### config.mk
export PLATFORM = ihp-sg13g2
export DESIGN_NAME = alu_exec_unit
export DESIGN_NICKNAME = d
export VERILOG_FILES = /design/src/rtl/alu_exec_unit.sv
export SDC_FILE = /design/constraint.sdc
export NUM_CORES = 1
export LEC_CHECK = 0
export BUFFER_PORTS_ARGS = -buffer_cell sg13g2_buf_2
export CAP_MARGIN = 5
export CORE_ASPECT_RATIO = 1.4
export CORE_UTILIZATION = 30
export DETAILED_ROUTE_END_ITERATION = 10
export RECOVER_POWER = 50
export SETUP_SLACK_MARGIN = 0.5
export SYNTH_ARGS = -nofsm -noshare
export SYNTH_HDL_FRONTEND = slang
export SYNTH_SLANG_ARGS = --single-unit
### constraint.sdc
create_clock -name clk -period 3.8 [get_ports clk]
set_clock_uncertainty 0.05 [all_clocks]
set_input_delay 0.38 -clock clk [delete_from_list [all_inputs] [get_ports clk]]
set_output_delay 0.38 -clock clk [all_outputs]
set_load 0.005 [all_outputs]
### src/rtl/alu_exec_unit.sv
// alu_exec_unit: registered ALU stage with a valid/ready handshake on both sides.
// Ports:
//   clk, reset             rising-edge clock, asynchronous active-high reset
//   in_valid/in_ready      request handshake; alu_ctrl, src_a, src_b sampled on accept
//   out_valid/out_ready    result handshake; result, zero, illegal held until retired
// Optional feature: define ALU_EXEC_MULT_EN to add code 1000, an iterative
// shift-add unsigned multiply (one bit per cycle, WIDTH cycles in BUSY).
module alu_exec_unit #(
    parameter int WIDTH = 32
) (
    input  logic             clk,
    input  logic             reset,
    input  logic             in_valid,
    output logic             in_ready,
    input  logic [3:0]       alu_ctrl,
    input  logic [WIDTH-1:0] src_a,
    input  logic [WIDTH-1:0] src_b,
    output logic             out_valid,
    input  logic             out_ready,
    output logic [WIDTH-1:0] result,
    output logic             zero,
    output logic             illegal
);
    localparam logic [1:0] IDLE = 2'd0;
    localparam logic [1:0] FULL = 2'd1;
`ifdef ALU_EXEC_MULT_EN
    localparam logic [1:0] BUSY = 2'd2;
    localparam int         CW   = $clog2(WIDTH);
    localparam logic [CW-1:0] LAST = CW'(WIDTH - 1);
`endif

    logic [1:0]       state_q, state_d;
    logic [WIDTH-1:0] result_q, result_d;
    logic             zero_q, zero_d;
    logic             illegal_q, illegal_d;
    logic [WIDTH-1:0] alu_res;
    logic             alu_ill;
    logic             accept;
    logic             is_mul;

`ifdef ALU_EXEC_MULT_EN
    logic [WIDTH-1:0] mcand_q, mcand_d;
    logic [WIDTH-1:0] mplier_q, mplier_d;
    logic [WIDTH-1:0] acc_q, acc_d;
    logic [WIDTH-1:0] acc_step;
    logic [CW-1:0]    cnt_q, cnt_d;
    assign is_mul   = (alu_ctrl == 4'b1000);
    assign acc_step = mplier_q[0] ? acc_q + mcand_q : acc_q;
`else
    assign is_mul = 1'b0;
`endif

    // FULL only accepts when the held result is retired in the same edge.
    assign in_ready  = (state_q == IDLE) || (state_q == FULL && out_ready);
    assign accept    = in_valid && in_ready;
    assign out_valid = (state_q == FULL);
    assign result    = result_q;
    assign zero      = zero_q;
    assign illegal   = illegal_q;

    always_comb begin
        alu_res = '0;
        alu_ill = 1'b0;
        case (alu_ctrl)
            4'b0000: alu_res = src_a & src_b;
            4'b0001: alu_res = src_a | src_b;
            4'b0010: alu_res = src_a + src_b;
            4'b0110: alu_res = src_a - src_b;
            4'b0111: alu_res = {{(WIDTH-1){1'b0}}, ($signed(src_a) < $signed(src_b))};
            4'b1100: alu_res = ~(src_a | src_b);
            default: alu_ill = 1'b1;
        endcase
    end

    always_comb begin
        state_d   = state_q;
        result_d  = result_q;
        zero_d    = zero_q;
        illegal_d = illegal_q;
        if (accept && !is_mul) begin
            state_d   = FULL;
            result_d  = alu_res;
            zero_d    = (alu_res == '0);
            illegal_d = alu_ill;
        end else if (state_q == FULL && out_ready) begin
            state_d = IDLE;
        end
`ifdef ALU_EXEC_MULT_EN
        mcand_d  = mcand_q;
        mplier_d = mplier_q;
        acc_d    = acc_q;
        cnt_d    = cnt_q;
        if (accept && is_mul) begin
            state_d  = BUSY;
            mcand_d  = src_a;
            mplier_d = src_b;
            acc_d    = '0;
            cnt_d    = '0;
        end else if (state_q == BUSY) begin
            // One multiplier bit per cycle; the last step writes the product straight out.
            mcand_d  = mcand_q << 1;
            mplier_d = mplier_q >> 1;
            acc_d    = acc_step;
            cnt_d    = cnt_q + CW'(1);
            if (cnt_q == LAST) begin
                state_d   = FULL;
                result_d  = acc_step;
                zero_d    = (acc_step == '0);
                illegal_d = 1'b0;
            end
        end
`endif
    end

    always_ff @(posedge clk or posedge reset) begin
        if (reset) begin
            state_q   <= IDLE;
            result_q  <= '0;
            zero_q    <= 1'b0;
            illegal_q <= 1'b0;
`ifdef ALU_EXEC_MULT_EN
            mcand_q   <= '0;
            mplier_q  <= '0;
            acc_q     <= '0;
            cnt_q     <= '0;
`endif
        end else begin
            state_q   <= state_d;
            result_q  <= result_d;
            zero_q    <= zero_d;
            illegal_q <= illegal_d;
`ifdef ALU_EXEC_MULT_EN
            mcand_q   <= mcand_d;
            mplier_q  <= mplier_d;
            acc_q     <= acc_d;
            cnt_q     <= cnt_d;
`endif
        end
    end
endmodule
### ihp-sg13g2_excerpts/config.mk
# Some lines of ihp-sg13g2/config.mk
# The design's config.mk overrides what is set with ?=.
export DONT_USE_CELLS += \
sg13g2_lgcp_1 \
sg13g2_sighold \
sg13g2_slgcp_1 \
sg13g2_dfrbp_2
export CORE_MARGIN ?= 17.5
export PLACE_DENSITY ?= 0.65
export MIN_ROUTING_LAYER    ?= Metal2
export MAX_ROUTING_LAYER    ?= Metal5
### ihp-sg13g2_excerpts/tech.lef
# Some lines of ihp-sg13g2/lef/sg13g2_tech.lef
LAYER Metal2
  TYPE ROUTING ;
  DIRECTION VERTICAL ;
  PITCH 0.48 ;
  WIDTH 0.20 ;
END Metal2
LAYER Metal3
  TYPE ROUTING ;
  DIRECTION HORIZONTAL ;
  PITCH 0.42 ;
  WIDTH 0.20 ;
END Metal3
LAYER Metal4
  TYPE ROUTING ;
  DIRECTION VERTICAL ;
  PITCH 0.48 ;
  WIDTH 0.20 ;
END Metal4
LAYER Metal5
  TYPE ROUTING ;
  DIRECTION HORIZONTAL ;
  PITCH 0.42 ;
  WIDTH 0.20 ;
END Metal5
# Some lines of ihp-sg13g2/lef/sg13g2_stdcell.lef
SITE CoreSite
  CLASS CORE ;
  SIZE 0.48 BY 3.78 ;
END CoreSite
### ihp-sg13g2_excerpts/setRC.tcl
# Some lines of ihp-sg13g2/setRC.tcl
# kohm/um and pF/um, for estimates until the routed wires are extracted.
set_layer_rc -layer Metal2 -resistance 2.53519E-03 -capacitance 1.69121E-04
set_layer_rc -layer Metal3 -resistance 1.54329E-03 -capacitance 1.82832E-04
set_layer_rc -layer Metal4 -resistance 6.31424E-04 -capacitance 1.66454E-04
set_layer_rc -layer Metal5 -resistance 6.84051E-04 -capacitance 8.57431E-05
set_wire_rc -signal -resistance 2.07259E-03 -capacitance 1.73072E-04
set_wire_rc -clock -resistance 2.48603E-03 -capacitance 1.44812E-04
### ihp-sg13g2_excerpts/cells.lib
/* An excerpt, not the whole library; the values are those that the flow read. It holds, for a
   selection of cell families, the type with the most total area after synthesis (run 1). It also
   covers part of the worst setup path after layout (run 1). Delay tables are given for some arcs of
   that path. The other tables are samples, cut to their first index points. Everything else is left
   out. */
/* ihp-sg13g2/lib/sg13g2_stdcell_typ_1p20V_25C.lib */
library (sg13g2_stdcell_typ_1p20V_25C) {
  delay_model : table_lookup;
  capacitive_load_unit (1,pf);
  leakage_power_unit : "1pW";
  time_unit : "1ns";
  voltage_unit : "1V";
  nom_temperature : 25;
  nom_voltage : 1.2;
  operating_conditions (sg13g2_stdcell_typ_1p20V_25C) {
    process : 1;
    temperature : 25;
    voltage : 1.2;
  }
  power_lut_template (POWER_7x7ds1) {
    variable_1 : input_transition_time;
    variable_2 : total_output_net_capacitance;
  }
  lu_table_template (TIMING_DELAY_7x7ds1) {
    variable_1 : input_net_transition;
    variable_2 : total_output_net_capacitance;
  }
  power_lut_template (passive_POWER_7x1ds1) {
    variable_1 : input_transition_time;
  }
  cell (sg13g2_buf_2) {
    area : 9.072;
    pin (X) {
      direction : "output";
      function : "A";
      timing () {
        related_pin : "A";
        timing_sense : positive_unate;
        timing_type : combinational;
        cell_rise (TIMING_DELAY_7x7ds1) {
          index_1 ("0.0186, 0.0966, 0.174, 0.3294, 0.6408, 1.263, 2.5074");
          index_2 ("0.001, 0.0468, 0.078, 0.1296, 0.216, 0.36, 0.6");
          values ( \
            "0.0560683, 0.126202, 0.169967, 0.241918, 0.362315, 0.562233, 0.895548", \
            "0.0935084, 0.164723, 0.20844, 0.280341, 0.400506, 0.601202, 0.934418", \
            "0.117733, 0.190429, 0.234213, 0.306203, 0.42641, 0.626761, 0.960431", \
            "0.152792, 0.229717, 0.272788, 0.344359, 0.46425, 0.664215, 0.997503", \
            "0.200937, 0.287749, 0.330368, 0.401223, 0.520785, 0.719891, 1.05289", \
            "0.26609, 0.368462, 0.411913, 0.48229, 0.601108, 0.800279, 1.13212", \
            "0.354724, 0.48041, 0.528316, 0.600564, 0.719995, 0.917843, 1.24889" \
          );
        }
      }
    }
    pin (A) {
      direction : "input";
      capacitance : 0.00261926;
    }
  }
  cell (sg13g2_dfrbpq_1) {
    area : 48.9888;
    cell_leakage_power : 510.516;
    pin (Q) {
      direction : "output";
      function : "IQ";
    }
    pin (CLK) {
      direction : "input";
      capacitance : 0.00276968;
      internal_power () {
        rise_power (passive_POWER_7x1ds1) {
          index_1 ("0.0186, 0.0966");
          values ( \
            "0.0110468, 0.0106605" \
          );
        }
      }
    }
    pin (D) {
      direction : "input";
      capacitance : 0.00141962;
    }
    pin (RESET_B) {
      direction : "input";
      capacitance : 0.00508666;
    }
    ff (IQ,IQN) {
      clear : "RESET_B'";
      clocked_on : "CLK";
      next_state : "D";
    }
  }
  cell (sg13g2_nand2_1) {
    area : 7.2576;
    cell_leakage_power : 81.2456;
    pin (Y) {
      direction : "output";
      function : "!(A*B)";
    }
    pin (A) {
      direction : "input";
      capacitance : 0.00288593;
    }
    pin (B) {
      direction : "input";
      capacitance : 0.00297812;
    }
  }
  cell (sg13g2_o21ai_1) {
    area : 9.072;
    cell_leakage_power : 126.64;
    pin (Y) {
      direction : "output";
      function : "!((A1+A2)*B1)";
      internal_power () {
        related_pin : "B1";
        rise_power (POWER_7x7ds1) {
          index_1 ("0.0186, 0.0966, 0.174");
          index_2 ("0.001, 0.0234");
          values ( \
            "0.00172614, 0.00224959", \
            "0.00156982, 0.00200902", \
            "0.00172095, 0.00186158" \
          );
        }
      }
    }
    pin (A1) {
      direction : "input";
      capacitance : 0.00337155;
    }
    pin (A2) {
      direction : "input";
      capacitance : 0.0033406;
    }
    pin (B1) {
      direction : "input";
      capacitance : 0.00320963;
    }
  }
  cell (sg13g2_or2_1) {
    area : 9.072;
    pin (X) {
      direction : "output";
      function : "(A+B)";
      timing () {
        related_pin : "B";
        timing_sense : positive_unate;
        timing_type : combinational;
        cell_fall (TIMING_DELAY_7x7ds1) {
          index_1 ("0.0186, 0.0966, 0.174, 0.3294, 0.6408, 1.263, 2.5074");
          index_2 ("0.001, 0.0234, 0.039, 0.0648, 0.108, 0.18, 0.3");
          values ( \
            "0.0860163, 0.150795, 0.186651, 0.244755, 0.340859, 0.500857, 0.767174", \
            "0.117977, 0.183621, 0.219802, 0.277703, 0.373874, 0.533891, 0.800031", \
            "0.140645, 0.207804, 0.244218, 0.302437, 0.398807, 0.558768, 0.825166", \
            "0.173712, 0.24389, 0.280525, 0.338969, 0.435678, 0.595908, 0.862273", \
            "0.219241, 0.296161, 0.333912, 0.39195, 0.488291, 0.648049, 0.914875", \
            "0.278542, 0.368128, 0.406942, 0.465618, 0.561354, 0.720658, 0.987016", \
            "0.355177, 0.464747, 0.507278, 0.568846, 0.667107, 0.827075, 1.09223" \
          );
        }
      }
    }
    pin (A) {
      direction : "input";
      capacitance : 0.00246875;
    }
    pin (B) {
      direction : "input";
      capacitance : 0.00229712;
    }
  }
}
# Word level (Yosys, flattened, before mapping)
# Index checks and enable logic that the tools add are counted.
[totals]
register_bits = 36
input_bits = 72
[classes]
n_reduce_logical = 8
order_cmp = 1
mux = 4
add_sub_neg = 2
eq_ne = 6
bitwise_logic = 3
[ops]
columns = ["cell", "count"]
rows = [
  ["case mux 32 bit (6 select lines)", 1],
  ["adder 32 bit", 1],
  ["bitwise AND 32 bit", 1],
  ["zero test 32 bit", 1],
  ["< comparator 32 bit", 1],
  ["inverter 32 bit", 1],
  ["bitwise OR 32 bit", 1],
  ["subtractor 32 bit", 1],
  ["equality test 4 x 3 -> 1 bit, second input constant", 2],
  ["OR reduction 6 bit", 1],
  ["equality test 4 x 1 -> 1 bit, second input constant", 1],
  ["equality test 4 x 2 -> 1 bit, second input constant", 1],
  ["equality test 4 bit, second input constant", 1],
  ["zero test 4 bit", 1],
  ["2-to-1 mux 2 bit", 2],
  ["equality test 2 x 1 -> 1 bit, second input constant", 1],
  ["logical AND 1 bit", 2],
  ["zero test 2 bit", 1],
  ["nonzero test 2 bit", 1],
  ["logical OR 1 bit", 1],
  ["2-to-1 mux 1 bit", 1],
]

# Longest topological paths before layout
# Gate-level depths: netlist (run 1).
[depth]
depth_word = 5
mapped_depth = 20
depth_no_buf = 15

# Least setup slack after synthesis (run 1)
# OpenSTA, ideal clock, no wires.
[synth_timing]
path_type = "input to register"
start = "in src_a[1]"
end = "reg zero_q (netlist: zero)"
setup_ns = 0.129
required_ns = 3.621
path_stages = 20
arrival_ns = 2.517
path_buffers = 5
path_slack_ns = 1.104
path_cell_list = "buf_16 buf_16 nor2b_2 a221oi_1 nand4_1 buf_4 and3_1 o21ai_1 buf_8 a22oi_1 buf_4 a21oi_2 o21ai_1 a221oi_1 mux2_2 nor4_2 nand4_1 nor4_2 nand4_1 o21ai_1"
[synth_via]
elab_chain_len = 4
word_cells_on_any_way = 8
classes_between = "add/sub: 2; order compare: 1; mux: 1; bitwise: 3; reduce/logical: 1"
[synth_rtl]
columns = ["element", "line_no", "text"]
rows = [
  ["start: declaration", "16", "input logic [WIDTH-1:0] src_a,"],
  ["parallel branches: the longest is 2 deep, another holds subtractor 32 bit", "--", ""],
  ["case mux 32 bit (6 select lines) (*)", "64", "case (alu_ctrl)"],
  ["zero test 32 bit (*)", "83", "zero_d = (alu_res == '0);"],
  ["end signal: assignment", "130", "zero_q <= zero_d;"],
  ["end: declaration", "34", "logic zero_q, zero_d;"],
]
# Every way passes the cells marked *.
# A chain may end at the register's enable or synchronous reset.

# Final worst setup path (run 1)
[layout_timing]
start = "in src_b[1]"
end = "reg zero_q (netlist: zero)"
[layout_via]
elab_chain_len = 4
word_cells_on_any_way = 8
classes_between = "add/sub: 2; order compare: 1; mux: 1; bitwise: 3; reduce/logical: 1"
[layout_rtl]
columns = ["element", "line_no", "text"]
rows = [
  ["start: declaration", "17", "input logic [WIDTH-1:0] src_b,"],
  ["parallel branches: the longest is 2 deep, another holds subtractor 32 bit", "--", ""],
  ["case mux 32 bit (6 select lines) (*)", "64", ""],
  ["zero test 32 bit (*)", "83", ""],
]
# Marked as above.

# Cells and area after synthesis (run 1), for the excerpt's cell types
[synth_cell_usage]
columns = ["cell_type", "count", "area_um2"]
rows = [
  ["dfrbpq_1", 35, 1714.6],
  ["o21ai_1", 141, 1279.2],
  ["nand2_1", 111, 805.6],
  ["buf_2", 10, 90.7],
  ["or2_1", 8, 72.6],
  ["other types (39)", 741, 8139.9],
  ["all cells", 1046, 12102.5],
]

# Cell delays on the worst setup path of the routed design (run 1)
# Loads are pin plus wire capacitance. Wire resistance can move a delay away from a plain table lookup.
[layout_launch]
path_type = "input to register"
input_arrival_ns = 0.3800
[layout_arcs]
columns = ["cell_type", "arc", "edges", "wire_delay_in_ns", "input_slew_ns", "load_pF", "cell_delay_ns"]
rows = [
  ["buf_2", "A to X", "rise to rise", 0.0000, 0.0001, 0.0337, 0.0970],
  ["buf_1", "A to X", "rise to rise", 0.0003, 0.0772, 0.0313, 0.1628],
  ["nor2_1", "A to Y", "rise to fall", 0.0004, 0.1335, 0.0110, 0.0948],
  ["or2_1", "B to X", "fall to fall", 0.0001, 0.0638, 0.0074, 0.1230],
  ["or4_1", "D to X", "fall to fall", 0.0001, 0.0398, 0.0123, 0.1914],
  ["a221oi_1", "A2 to Y", "fall to rise", 0.0002, 0.0710, 0.0040, 0.1659],
  ["buf_2", "A to X", "rise to rise", 0.0000, 0.1258, 0.0152, 0.1248],
  ["buf_2", "A to X", "rise to rise", 0.0004, 0.0448, 0.0358, 0.1220],
  ["o21ai_1", "A1 to Y", "rise to fall", 0.0003, 0.0821, 0.0070, 0.0954],
  ["and3_1", "B to X", "fall to fall", 0.0001, 0.0635, 0.0135, 0.1193],
  ["xnor2_1", "B to Y", "fall to fall", 0.0000, 0.0532, 0.0042, 0.0992],
  ["a221oi_1", "B2 to Y", "fall to rise", 0.0000, 0.0537, 0.0104, 0.2046],
  ["and4_1", "A to X", "rise to rise", 0.0002, 0.1918, 0.0040, 0.1842],
  ["nand4_1", "D to Y", "rise to fall", 0.0000, 0.0456, 0.0094, 0.1590],
  ["nor4_2", "A to Y", "fall to rise", 0.0002, 0.1547, 0.0097, 0.2021],
  ["nand4_1", "C to Y", "rise to fall", 0.0001, 0.1491, 0.0084, 0.1791],
  ["nor4_2", "D to Y", "fall to rise", 0.0001, 0.1629, 0.0050, 0.1267],
  ["nand4_1", "D to Y", "rise to fall", 0.0000, 0.1199, 0.0045, 0.1427],
  ["o21ai_1", "A2 to Y", "fall to rise", 0.0000, 0.1117, 0.0030, 0.1070],
]
[layout_path_end]
arrival_ns = 3.0835
required_ns = 3.7899
path_slack_ns = 0.7064

==> key figures, run 1 <==
Drt
  • Routed WL: 33450 um
  • DR DRC count: 0
  • DR WL/cell: 28.91 um
  • First-pass iteration count of the detailed router: 4
  • Remaining antenna violation count: 0
  • Vias per cell: 6.951
  • Wire length on Metal2: 17190 um
  • Wire length on Metal3: 13060 um
  • Via count: 8042
  • Wire length on Metal4: 3196 um
  • Iter 0 DRT Violations: 595

Timing
  • Slew at the pin with the worst max-slew slack: 362.9 ps
  • Max-fanout violation count: 0
  • Final slew viol count: 0
  • Final TNS setup: 0 ps
  • Max-Slew Margin vs Limit: 85.53%
  • Fmax: 323.2 MHz
  • PnR worst setup slack: 706.4 ps
  • Period utilization: 81.41%
  • Final Setup Violations: 0
  • Final min period: 3094 ps
  • RSZ-0062 raised after global routing: false
  • Worst hold slack: 228.8 ps
  • Final Hold Fails: 0

Cells and area
  • Nets: 1226
  • Share of layout cells above drive strength 1: 10.03%
  • Final core utilization: 31.20%
  • Finished Cell Area: 12390 um2
  • Layout area overhead: 2.353%
  • Finished Layout Cells: 1157
  • ANT cells: 0

Place
  • IO Port Bufs: 107
  • Placed Cells: 1136
  • DP Area: 12130 um2
  • Gpl congestion: 0.5321
  • Hpwl dp: 28430 um
  • DP Worst Slack: 415.5 ps

Yosys
  • Distinct cell type count after synthesis: 44
  • Largest area contributor in the netlist: dfrbpq_1
  • Mapped Area: 12100 um2
  • Synth Flop Type: dfrbpq_1
  • Area contributors post-synth: dfrbpq_1 14%, o21ai_1 11%, nand2_1 6.7%
  • Post-synthesis instance total: 1046
  • Synth top area share: 14.17%
  • Syn Nets: 1118
  • #FFs+latches synth: 35
  • Most used standard cell by instance count after synthesis: o21ai_1
  • Yosys warnings: 1
  • Register area share after synthesis: 14.17%
  • Avg Cell Area, Syn: 11.57 um2
  • Synth top cells by count: 141 x o21ai_1, 111 x nand2_1, 87 x nor2_1, 79 x a21oi_1, 53 x inv_1

GRT
  • Initial antenna violation count: 0
  • First-pass GRT wire length: 49860 um
  • GRT Residual Overflow: 0
  • GRT Util Overall: 7.757%
  • Largest net degree at the start of global routing: 9
  • Vias in the first global route: 7196

Clock network
  • Clock-pin slew on the worst setup and hold paths: 30 ps
  • CTS tree: done
  • Root buffer cell: buf_8
  • Hold buffers post-CTS: 0
  • Num CTS Buffers: 9
  • Clock tree buffer depth: 2
  • CTS HTree Levels: 3
  • Num Clock Sinks: 35
  • Clock latency on the worst-skew pair: 170 ps

Critical path
  • Crit-path slowest cell: a221oi_1
  • CP Capture Type: flop
  • Worst setup path category: primary input to flop
  • Worst R2R Start: state_q[0]
  • Critical Path Start: src_b[1]
  • Startpoint types: primary input
  • CP cell instances: buf_2, buf_1, nor2_1, or2_1, or4_1, a221oi_1, buf_2, buf_2, o21ai_1, and3_1, xnor2_1, a221oi_1, and4_1, nand4_1, nor4_2, nand4_1, nor4_2, nand4_1, o21ai_1
  • Crit path max-delay family: simple AND/OR/NAND/NOR gates
  • Worst-path fanout max: 8
  • R2R setup slack: 1350 ps
  • Buf+Inv Stages, Crit Path: 4
  • CP Data Arrival Time: 3080 ps
  • Worst path required time: 3790 ps
  • Slowest stage delay, CP: 200 ps

Floorplanning
  • Die height: 272.7 um
  • Die ar.: 55830 um2
  • Tap Cells: 0
  • Initial Util: 30.48%
  • Row Count: 62
  • Die span in x: 204.8 um
  • Core area: 39710 um2
  • IO Count: 108

Worst hold path
  • Critical hold path startpoint: result[31]
  • Worst hold-check path type: flop to flop

Pwr
  • Pwr dens: 110.7 nW/um2
  • Peak supply drop: 3303 uV
  • Logic pwr share: 37.4%
  • Clock power frac: 21.1%
  • Switching share of power: 31.98%
  • Leak Pwr: 1733 nW
  • Sequential share of power: 41.5%
  • Internal power: 0.9314 mW
  • Sw Pwr: 0.4388 mW
  • Total Power: 1.372 mW

Run status
  • Status: complete, no violations

Job
  • Max_cap viols: 0
## worst paths after layout
check | to | depth (start not counted)
max | zero | 19
min | result[31] | 2
max reg2reg | zero | 14
min reg2reg | result[31] | 2
max in group asynchronous | result[26] | 5
min in group asynchronous | state_q[0] | 2
## worst register-to-register path, stage by stage (launching register included)
cell	delay (ps)
dfrbpq_1	170
nand2b_1	80
nand2_1	210
a221oi_1	150
o21ai_1	100
nor2_1	110
nand4_1	150
nor4_1	180
and4_1	200
nand4_1	160
nor4_2	200
nand4_1	180
nor4_2	130
nand4_1	140
o21ai_1	110
## state kept, by name, summed over array words and instances, names as in the netlist
| name | cells |
|---|---|
| result | 32 |
| zero | 1 |
| illegal | 1 |
| state_q | 1 |
## logic make-up (layout without fill, tap and decap cells)
group / count (synthesis) / after routing / synth area share, %
XOR/XNOR: 36 / 36 / 4.318
buffers and inverters: 160 / 271 / 15.62
flip-flops: 35 / 35 / 14.17
multiplexers: 19 / 19 / 2.878
AND/OR/NAND/NOR: 469 / 469 / 35.16
AO/OA/AOI/OAI: 327 / 327 / 27.86
## metal layers
layer   part of all wire [%]  global-route usage (%)  vias up
Metal5                     0                       0        -
Metal4                   9.6                  0.4722        0
Metal3                    39                   10.27      441
Metal1                     -                       -     3920
Metal2                    51                   21.65     3681
## timing repair
action                                  CTS  global route
endpoints found under the setup margin    0             2
resized for setup                         0             4
setup buffers                             0             7
## cell usage in the layout (no fill, tap or decap), types with 11 or more instances in the layout
| cell type | n |
|---|---|
| or3_1 | 13 |
| nor4_1 | 13 |
| and3_1 | 16 |
| inv_1 | 58 |
| dfrbpq_1 | 35 |
| nand3_1 | 51 |
| buf_1 | 127 |
| nor2b_1 | 32 |
| xnor2_1 | 25 |
| nand2b_1 | 36 |
| a21o_1 | 27 |
| nor2_1 | 87 |
| nand4_1 | 19 |
| a221oi_1 | 38 |
| and2_1 | 22 |
| a22oi_1 | 35 |
| o21ai_1 | 141 |
| a21oi_1 | 79 |
| nand2_1 | 111 |
| nor3_1 | 21 |
| mux2_1 | 17 |
| xor2_1 | 11 |
| buf_2 | 75 |
## power by group through the flow
stage	logic [mW]	registers [mW]	clock network, mW
after floorplan	0.394	0.571	0
after global placement	0.503	0.575	0
after CTS	0.512	0.571	0.292
after global routing	0.565	0.573	0.308
after detailed placement	0.511	0.575	0
final	0.513	0.569	0.290
## area by class of cell
class	count	area [um2]
multi-input combinational	851	8522
sequential	35	1715
fill	2831	27320
clock inverter	5	27.22
inverter	54	295.7
clock buffer	9	212.3
timing repair buffer	203	1617
Power figures use the tool's default switching activity.
==> inputs of run 2 (changes only) <==
==> constraint.sdc (replaced) <==
create_clock -name clk -period 2.6 [get_ports clk]
set_clock_uncertainty 0.05 [all_clocks]
set_input_delay 0.26 -clock clk [delete_from_list [all_inputs] [get_ports clk]]
set_output_delay 0.26 -clock clk [all_outputs]
set_load 0.005 [all_outputs]
==> run 2 against run 1 <==
Compared with the run above: the flow now finishes with violations (setup timing); first-iteration DRC count grew 19%; worst hold slack lost 13 ps; cell count grew 25%; worst setup slack lost 1000 ps; power grew 60%; critical path depth grew 10; combinational power grew 87%; global-route usage grew 0.43 points; critical path type unchanged; highest routed layer is now Metal5.
==> key figures, run 2 (synthesis results as in run 1) <==
Run status
  • Status: finished with violations
  • Violated checks: setup timing

Clock network
  • Hold buffers post-CTS: 0 (unchanged)
  • Clock tree buffer depth: 2 (unchanged)
  • Num Clock Sinks: 35 (unchanged)
  • CTS HTree Levels: 3 (unchanged)
  • Num CTS Buffers: 9 (unchanged)
  • Root buffer cell: buf_8
  • Clock latency on the worst-skew pair: 170 ps (about the same)
  • CTS tree: done
  • Clock-pin slew on the worst setup and hold paths: 30 ps (about the same)

GRT
  • Vias in the first global route: 8164 (+13%)
  • GR Util Metal3: 10.84% (+0.57 points)
  • GR Util Metal4: 0.8003% (+0.33 points)
  • Busiest metal layer after global routing: Metal2
  • Initial antenna violation count: 0 (unchanged)
  • GRT Util Overall: 8.191% (+0.43 points)
  • First-pass GRT wire length: 53550 um (+7.4%)
  • GRT Residual Overflow: 0 (unchanged)
  • GR Util Metal2: 22.56% (+0.91 points)
  • Largest net degree at the start of global routing: 9 (unchanged)

Pwr
  • Leak Pwr: 1583 nW (-8.7%)
  • Peak supply drop: 4293 uV (+30%)
  • Pwr dens: 143.0 nW/um2 (+29%)

Timing
  • Final TNS setup: -1117 ps (-1117 ps)
  • Final slew viol count: 0 (unchanged)
  • Fmax: 343.7 MHz
  • RSZ-0062 raised after global routing: true
  • PnR worst setup slack: -309.9 ps (-1016 ps)
  • Slew at the pin with the worst max-slew slack: 361.5 ps (-1.419 ps)
  • Max-fanout violation count: 0 (unchanged)
  • Period utilization: 111.9%
  • Final Setup Violations: 8 (+8)
  • Final Hold Fails: 0 (unchanged)
  • Final min period: 2910 ps
  • Max-Slew Margin vs Limit: 85.58% (about the same)

Critical path
  • Cells on worst reg2reg path: 15 (+1)
  • CP Capture Point: result[11]
  • Reg2reg end: zero
  • Critical Path Start: src_a[0]
  • CP Capture Type: flop
  • Worst path required time: 2600 ps (-1190 ps)
  • Worst-path fanout max: 5 (-3)
  • R2R setup slack: 360 ps (-990 ps)
  • Crit-path slowest cell: a221oi_1
  • CP Data Arrival Time: 2910 ps (-170 ps)
  • Slowest stage delay, CP: 240 ps (+40 ps)
  • Worst setup path category: primary input to flop
  • Most frequent CP cell: buf_1
  • Worst R2R Start: state_q[0]
  • Startpoint types: primary input

Worst hold path
  • Worst hold-check path type: primary input to flop
  • Critical hold path startpoint: in_valid

Floorplanning
  • Die span in x: 204.8 um (unchanged)
  • Die ar.: 55830 um2 (unchanged)
  • Die height: 272.7 um (unchanged)
  • Row Count: 62 (unchanged)
  • IO Count: 108 (unchanged)
  • Initial Util: 30.48% (unchanged)
  • Core area: 39710 um2 (unchanged)
  • Tap Cells: 0 (unchanged)

Cells and area
  • ANT cells: 0 (unchanged)
  • Finished Cell Area: 15380 um2 (+24%)
  • Most common cell after layout, fill and taps aside: buf_1
  • Share of layout cells above drive strength 1: 14.16% (+4.1 points)
  • Layout area overhead: 27.10%
  • Nets: 1517 (+24%)
  • Commonest non-fill, non-tap cells in the layout: 359 x buf_1, 141 x o21ai_1, 105 x nand2_1, 93 x buf_2, 81 x nor2_1
  • Largest register FFs: 32 (unchanged)
  • Final core utilization: 38.74% (+7.5 points)

Place
  • Hpwl dp: 29660 um (+4.3%)
  • DP Worst Slack: -525.2 ps (-940.8 ps)
  • IO Port Bufs: 107 (unchanged)
  • Gpl congestion: 0.5077 (-4.6%)
  • DP Area: 14010 um2 (+16%)

Drt
  • Routed WL: 35220 um (+5.3%)
  • DR WL/cell: 24.32 um (-16%)
  • First-pass iteration count of the detailed router: 5 (+1)
  • Via count: 9012 (+12%)
  • Iter 0 DRT Violations: 709 (+19%)
  • DR DRC count: 0 (unchanged)
  • Vias per cell: 6.224 (-10%)
  • Remaining antenna violation count: 0 (unchanged)

Job
  • Max_cap viols: 0 (unchanged)
==> run 2: cell types whose count changed in the layout (fill, tap and decap cells not counted), moves of 9 or more <==
cell     change
a21oi_1     -10
buf_1      +232
buf_2       +18
a21oi_2     +10
buf_4        +9
buf_8       +27
==> run 2: routing by layer <==
layer / wire length (um) / share of wire (%)
Metal5: 18 / 0.051
Metal4: 3314 / 9.4
Metal3: 13510 / 38
Metal2: 18380 / 52
==> run 2: cell type report <==
class,count,area [um2]
Fill cell,2702,24330
Sequential cell,35,1715
Timing Repair Buffer,494,4458
Inverter,54,295.7
Clock inverter,5,27.22
Clock buffer,9,212.3
Multi-Input combinational cell,851,8676
==> run 2: metrics by stage <==
| stage | total power [mW] | hold WS (ps) | cells |
|---|---|---|---|
| final | 2.200 | 215.8 | 1448 |
| after global placement | 1.680 | 221.0 | 1370 |
| after detailed placement | 1.697 | 224.6 | 1370 |
| after CTS | 2.154 | 203.4 | 1421 |
| after floorplan | 1.413 | 220.0 | 1046 |
| after global routing | 2.328 | 197.2 | 1448 |
==> run 2: timing repair <==
item	CTS	global route
setup endpoints to repair	14	19
setup buffers	37	27
pin swaps	44	52
resized for setup	44	57
==> run 2: how the worst min path moves through the flow <==
stage,end,depth (start not counted),slack (ps)
2_1_floorplan,zero,2,220
3_3_place_gp,result[29],2,220
3_5_place_dp,result[29],2,220
4_1_cts,state_q[0],2,200
5_1_grt,state_q[0],2,200
6_report,state_q[0],2,220
==> run 2: worst max-delay path, delay by kind of cell <==
kind / cells / cell delay [ps]
AO/OA/AOI/OAI: 7 / 890
XOR/XNOR: 1 / 80
AND/OR/NAND/NOR: 1 / 170
buffers and inverters: 20 / 1500
==> run 2: where the power goes <==
part / total [mW] / internal (mW) / switching (mW)
combinational: 0.961 / 0.449 / 0.512
clock: 0.407 / 0.259 / 0.147
sequential: 0.831 / 0.810 / 0.0210
==> inputs of run 3 (changes only) <==
--- a/config.mk
+++ b/config.mk
@@ -5,7 +5,7 @@
 export SDC_FILE = /design/constraint.sdc
 export NUM_CORES = 1
 export LEC_CHECK = 0
-export BUFFER_PORTS_ARGS = -buffer_cell sg13g2_buf_2
+export BUFFER_PORTS_ARGS = -buffer_cell sg13g2_buf_4
 export CAP_MARGIN = 5
 export CORE_ASPECT_RATIO = 1.4
 export CORE_UTILIZATION = 30
==> run 3 against run 2 <==
Compared with the run above: clock power is essentially flat; critical path type unchanged; non-clock buffer count shrank 14; worst setup slack gained 1.7 ps; the run still ends with setup timing unresolved; clock-buffer cell count is the same.
==> key figures, run 3 (synthesis results as in run 1) <==
Run status
  • Status: finished with violations
  • Violated checks: setup timing

Floorplanning
  • Row Count: 62 (unchanged)
  • Die span in x: 204.8 um (unchanged)
  • Die ar.: 55830 um2 (unchanged)
  • Die height: 272.7 um (unchanged)
  • IO Count: 108 (unchanged)
  • Core area: 39710 um2 (unchanged)
  • Tap Cells: 0 (unchanged)
  • Initial Util: 30.48% (unchanged)

Clock network
  • Num CTS Buffers: 9 (unchanged)
  • Clock-pin slew on the worst setup and hold paths: 30 ps (about the same)
  • Root buffer cell: buf_8
  • Hold buffers post-CTS: 0 (unchanged)
  • CTS HTree Levels: 3 (unchanged)
  • Clock tree buffer depth: 2 (unchanged)
  • Clock latency on the worst-skew pair: 170 ps (about the same)
  • CTS tree: done
  • Num Clock Sinks: 35 (unchanged)

Cells and area
  • Largest register FFs: 32 (unchanged)
  • Nets: 1503 (-0.92%)
  • Commonest non-fill, non-tap cells in the layout: 322 x buf_1, 141 x o21ai_1, 111 x nand2_1, 83 x nor2_1, 72 x buf_4
  • Share of layout cells above drive strength 1: 12.76% (-1.4 points)
  • Finished Cell Area: 15610 um2 (+1.5%)
  • ANT cells: 0 (unchanged)
  • Most common cell after layout, fill and taps aside: buf_1
  • Fillers: 2739 (+1.4%)
  • Final core utilization: 39.30% (+0.56 points)
  • Layout area overhead: 28.95%

Timing
  • Period utilization: 111.9% (about the same)
  • Fmax: 343.9 MHz (about the same)
  • Final Hold Fails: 0 (unchanged)
  • Final slew viol count: 0 (unchanged)
  • Final TNS setup: -975.7 ps (+141.0 ps)
  • PnR worst setup slack: -308.2 ps (+1.728 ps)
  • Max-Slew Margin vs Limit: 86.23% (+0.65 points)
  • Final min period: 2908 ps (-1.728 ps)
  • Final Setup Violations: 6 (-2)
  • RSZ-0062 raised after global routing: true
  • Slew at the pin with the worst max-slew slack: 345.2 ps (-16.28 ps)
  • Max-fanout violation count: 0 (unchanged)

Place
  • Hpwl dp: 29760 um (+0.34%)
  • DP Area: 14560 um2 (+3.9%)
  • Gpl congestion: 0.5179 (+2.0%)
  • IO Port Bufs: 107 (unchanged)

Drt
  • Via count: 8959 (-0.59%)
  • Routed WL: 35280 um (+0.16%)
  • Remaining antenna violation count: 0 (unchanged)
  • Wire length on Metal3: 13650 um (+1.1%)
  • Wire length on Metal2: 18860 um (+2.6%)
  • Wire length on Metal4: 2755 um (-17%)
  • First-pass iteration count of the detailed router: 5 (unchanged)
  • Vias per cell: 6.248 (+0.38%)
  • DR DRC count: 0 (unchanged)
  • DR WL/cell: 24.60 um (+1.1%)
  • Iter 0 DRT Violations: 690 (-2.7%)

Critical path
  • Reg2reg end: zero
  • Slowest stage delay, CP: 190 ps (-50 ps)
  • Worst-path fanout max: 5 (unchanged)
  • CP Data Arrival Time: 2910 ps (about the same)
  • Critical Path Start: src_a[0]
  • Startpoint types: primary input
  • CP Capture Point: result[11]
  • Worst R2R Start: state_q[0]
  • Most frequent CP cell: buf_1
  • Crit-path slowest cell: a221oi_1
  • R2R setup slack: 350 ps (about the same)
  • Worst setup path category: primary input to flop
  • Worst path required time: 2600 ps (about the same)
  • Cells on worst reg2reg path: 15 (unchanged)
  • CP Capture Type: flop

Pwr
  • Leak Pwr: 1564 nW (-1.2%)
  • Total Power: 2.219 mW (+0.87%)
  • Peak supply drop: 5485 uV (+28%)
  • Pwr dens: 142.2 nW/um2 (-0.57%)

GRT
  • Largest net degree at the start of global routing: 9 (unchanged)
  • Initial antenna violation count: 0 (unchanged)
  • GRT Util Overall: 8.297% (+0.11 points)
  • GRT Residual Overflow: 0 (unchanged)
  • Vias in the first global route: 8224 (+0.73%)
  • First-pass GRT wire length: 54210 um (+1.2%)

Worst hold path
  • Cells on Worst Hold Path: 2 (unchanged)
  • Worst hold-check path type: primary input to flop

Job
  • Max_cap viols: 0 (unchanged)
[run 3: routing by layer]
metal   vias to the layer above  part of all wire [%]  global-route usage [%]
Metal5                        -                 0.020                       0
Metal2                     4061                    53                   22.99
Metal1                     4488                     -                       -
Metal3                      408                    39                   11.24
Metal4                        2                   7.8                  0.3361
[run 3: worst min path at each step]
stage	slack (ps)	from	endpoint
final	200	in_valid	state_q[0]
after global routing	190	in_valid	state_q[0]
after CTS	190	in_valid	state_q[0]
after detailed placement	230	result[29]	result[29]
after global placement	220	result[29]	result[29]
after floorplan	220	zero	zero
[run 3: critical path: cells and delay by family]
kind	cells	cell delay [ps]
compound gates	7	860
xor+xnor	1	60
buf+inv	21	1580
simple gates	1	170
[run 3: metrics by stage]
stage | setup WS [ps] | hold slack [ps] | std cells
floorplan | 59.45 | 220.0 | 1046
global placement | -417.0 | 224.2 | 1368
detailed placement | -430.6 | 228.1 | 1368
CTS | -155.9 | 188.6 | 1420
global route | -489.0 | 192.0 | 1434
finish | -308.2 | 199.0 | 1434
[run 3: area by class of cell]
type / count / area (um2) / area share [%]
sequential: 35 / 1715 / 10.99
multi-input combinational: 851 / 8615 / 55.20
clock inverter: 5 / 27.22 / 0.1744
inverter: 54 / 295.7 / 1.895
clock buffer: 9 / 212.3 / 1.360
timing repair buffer: 480 / 4743 / 30.39
[run 3: timing repair]
action                     in CTS  in global routing
pin swaps                      44                 35
setup endpoints to repair      14                 19
resized for setup              32                 22
setup buffers                  38                 14
[run 3: power by group]
part	switching, mW	internal, mW	total, mW
clock network	0.150	0.259	0.410
registers	0.0192	0.810	0.829
logic	0.506	0.473	0.979
total	0.675	1.54	2.22
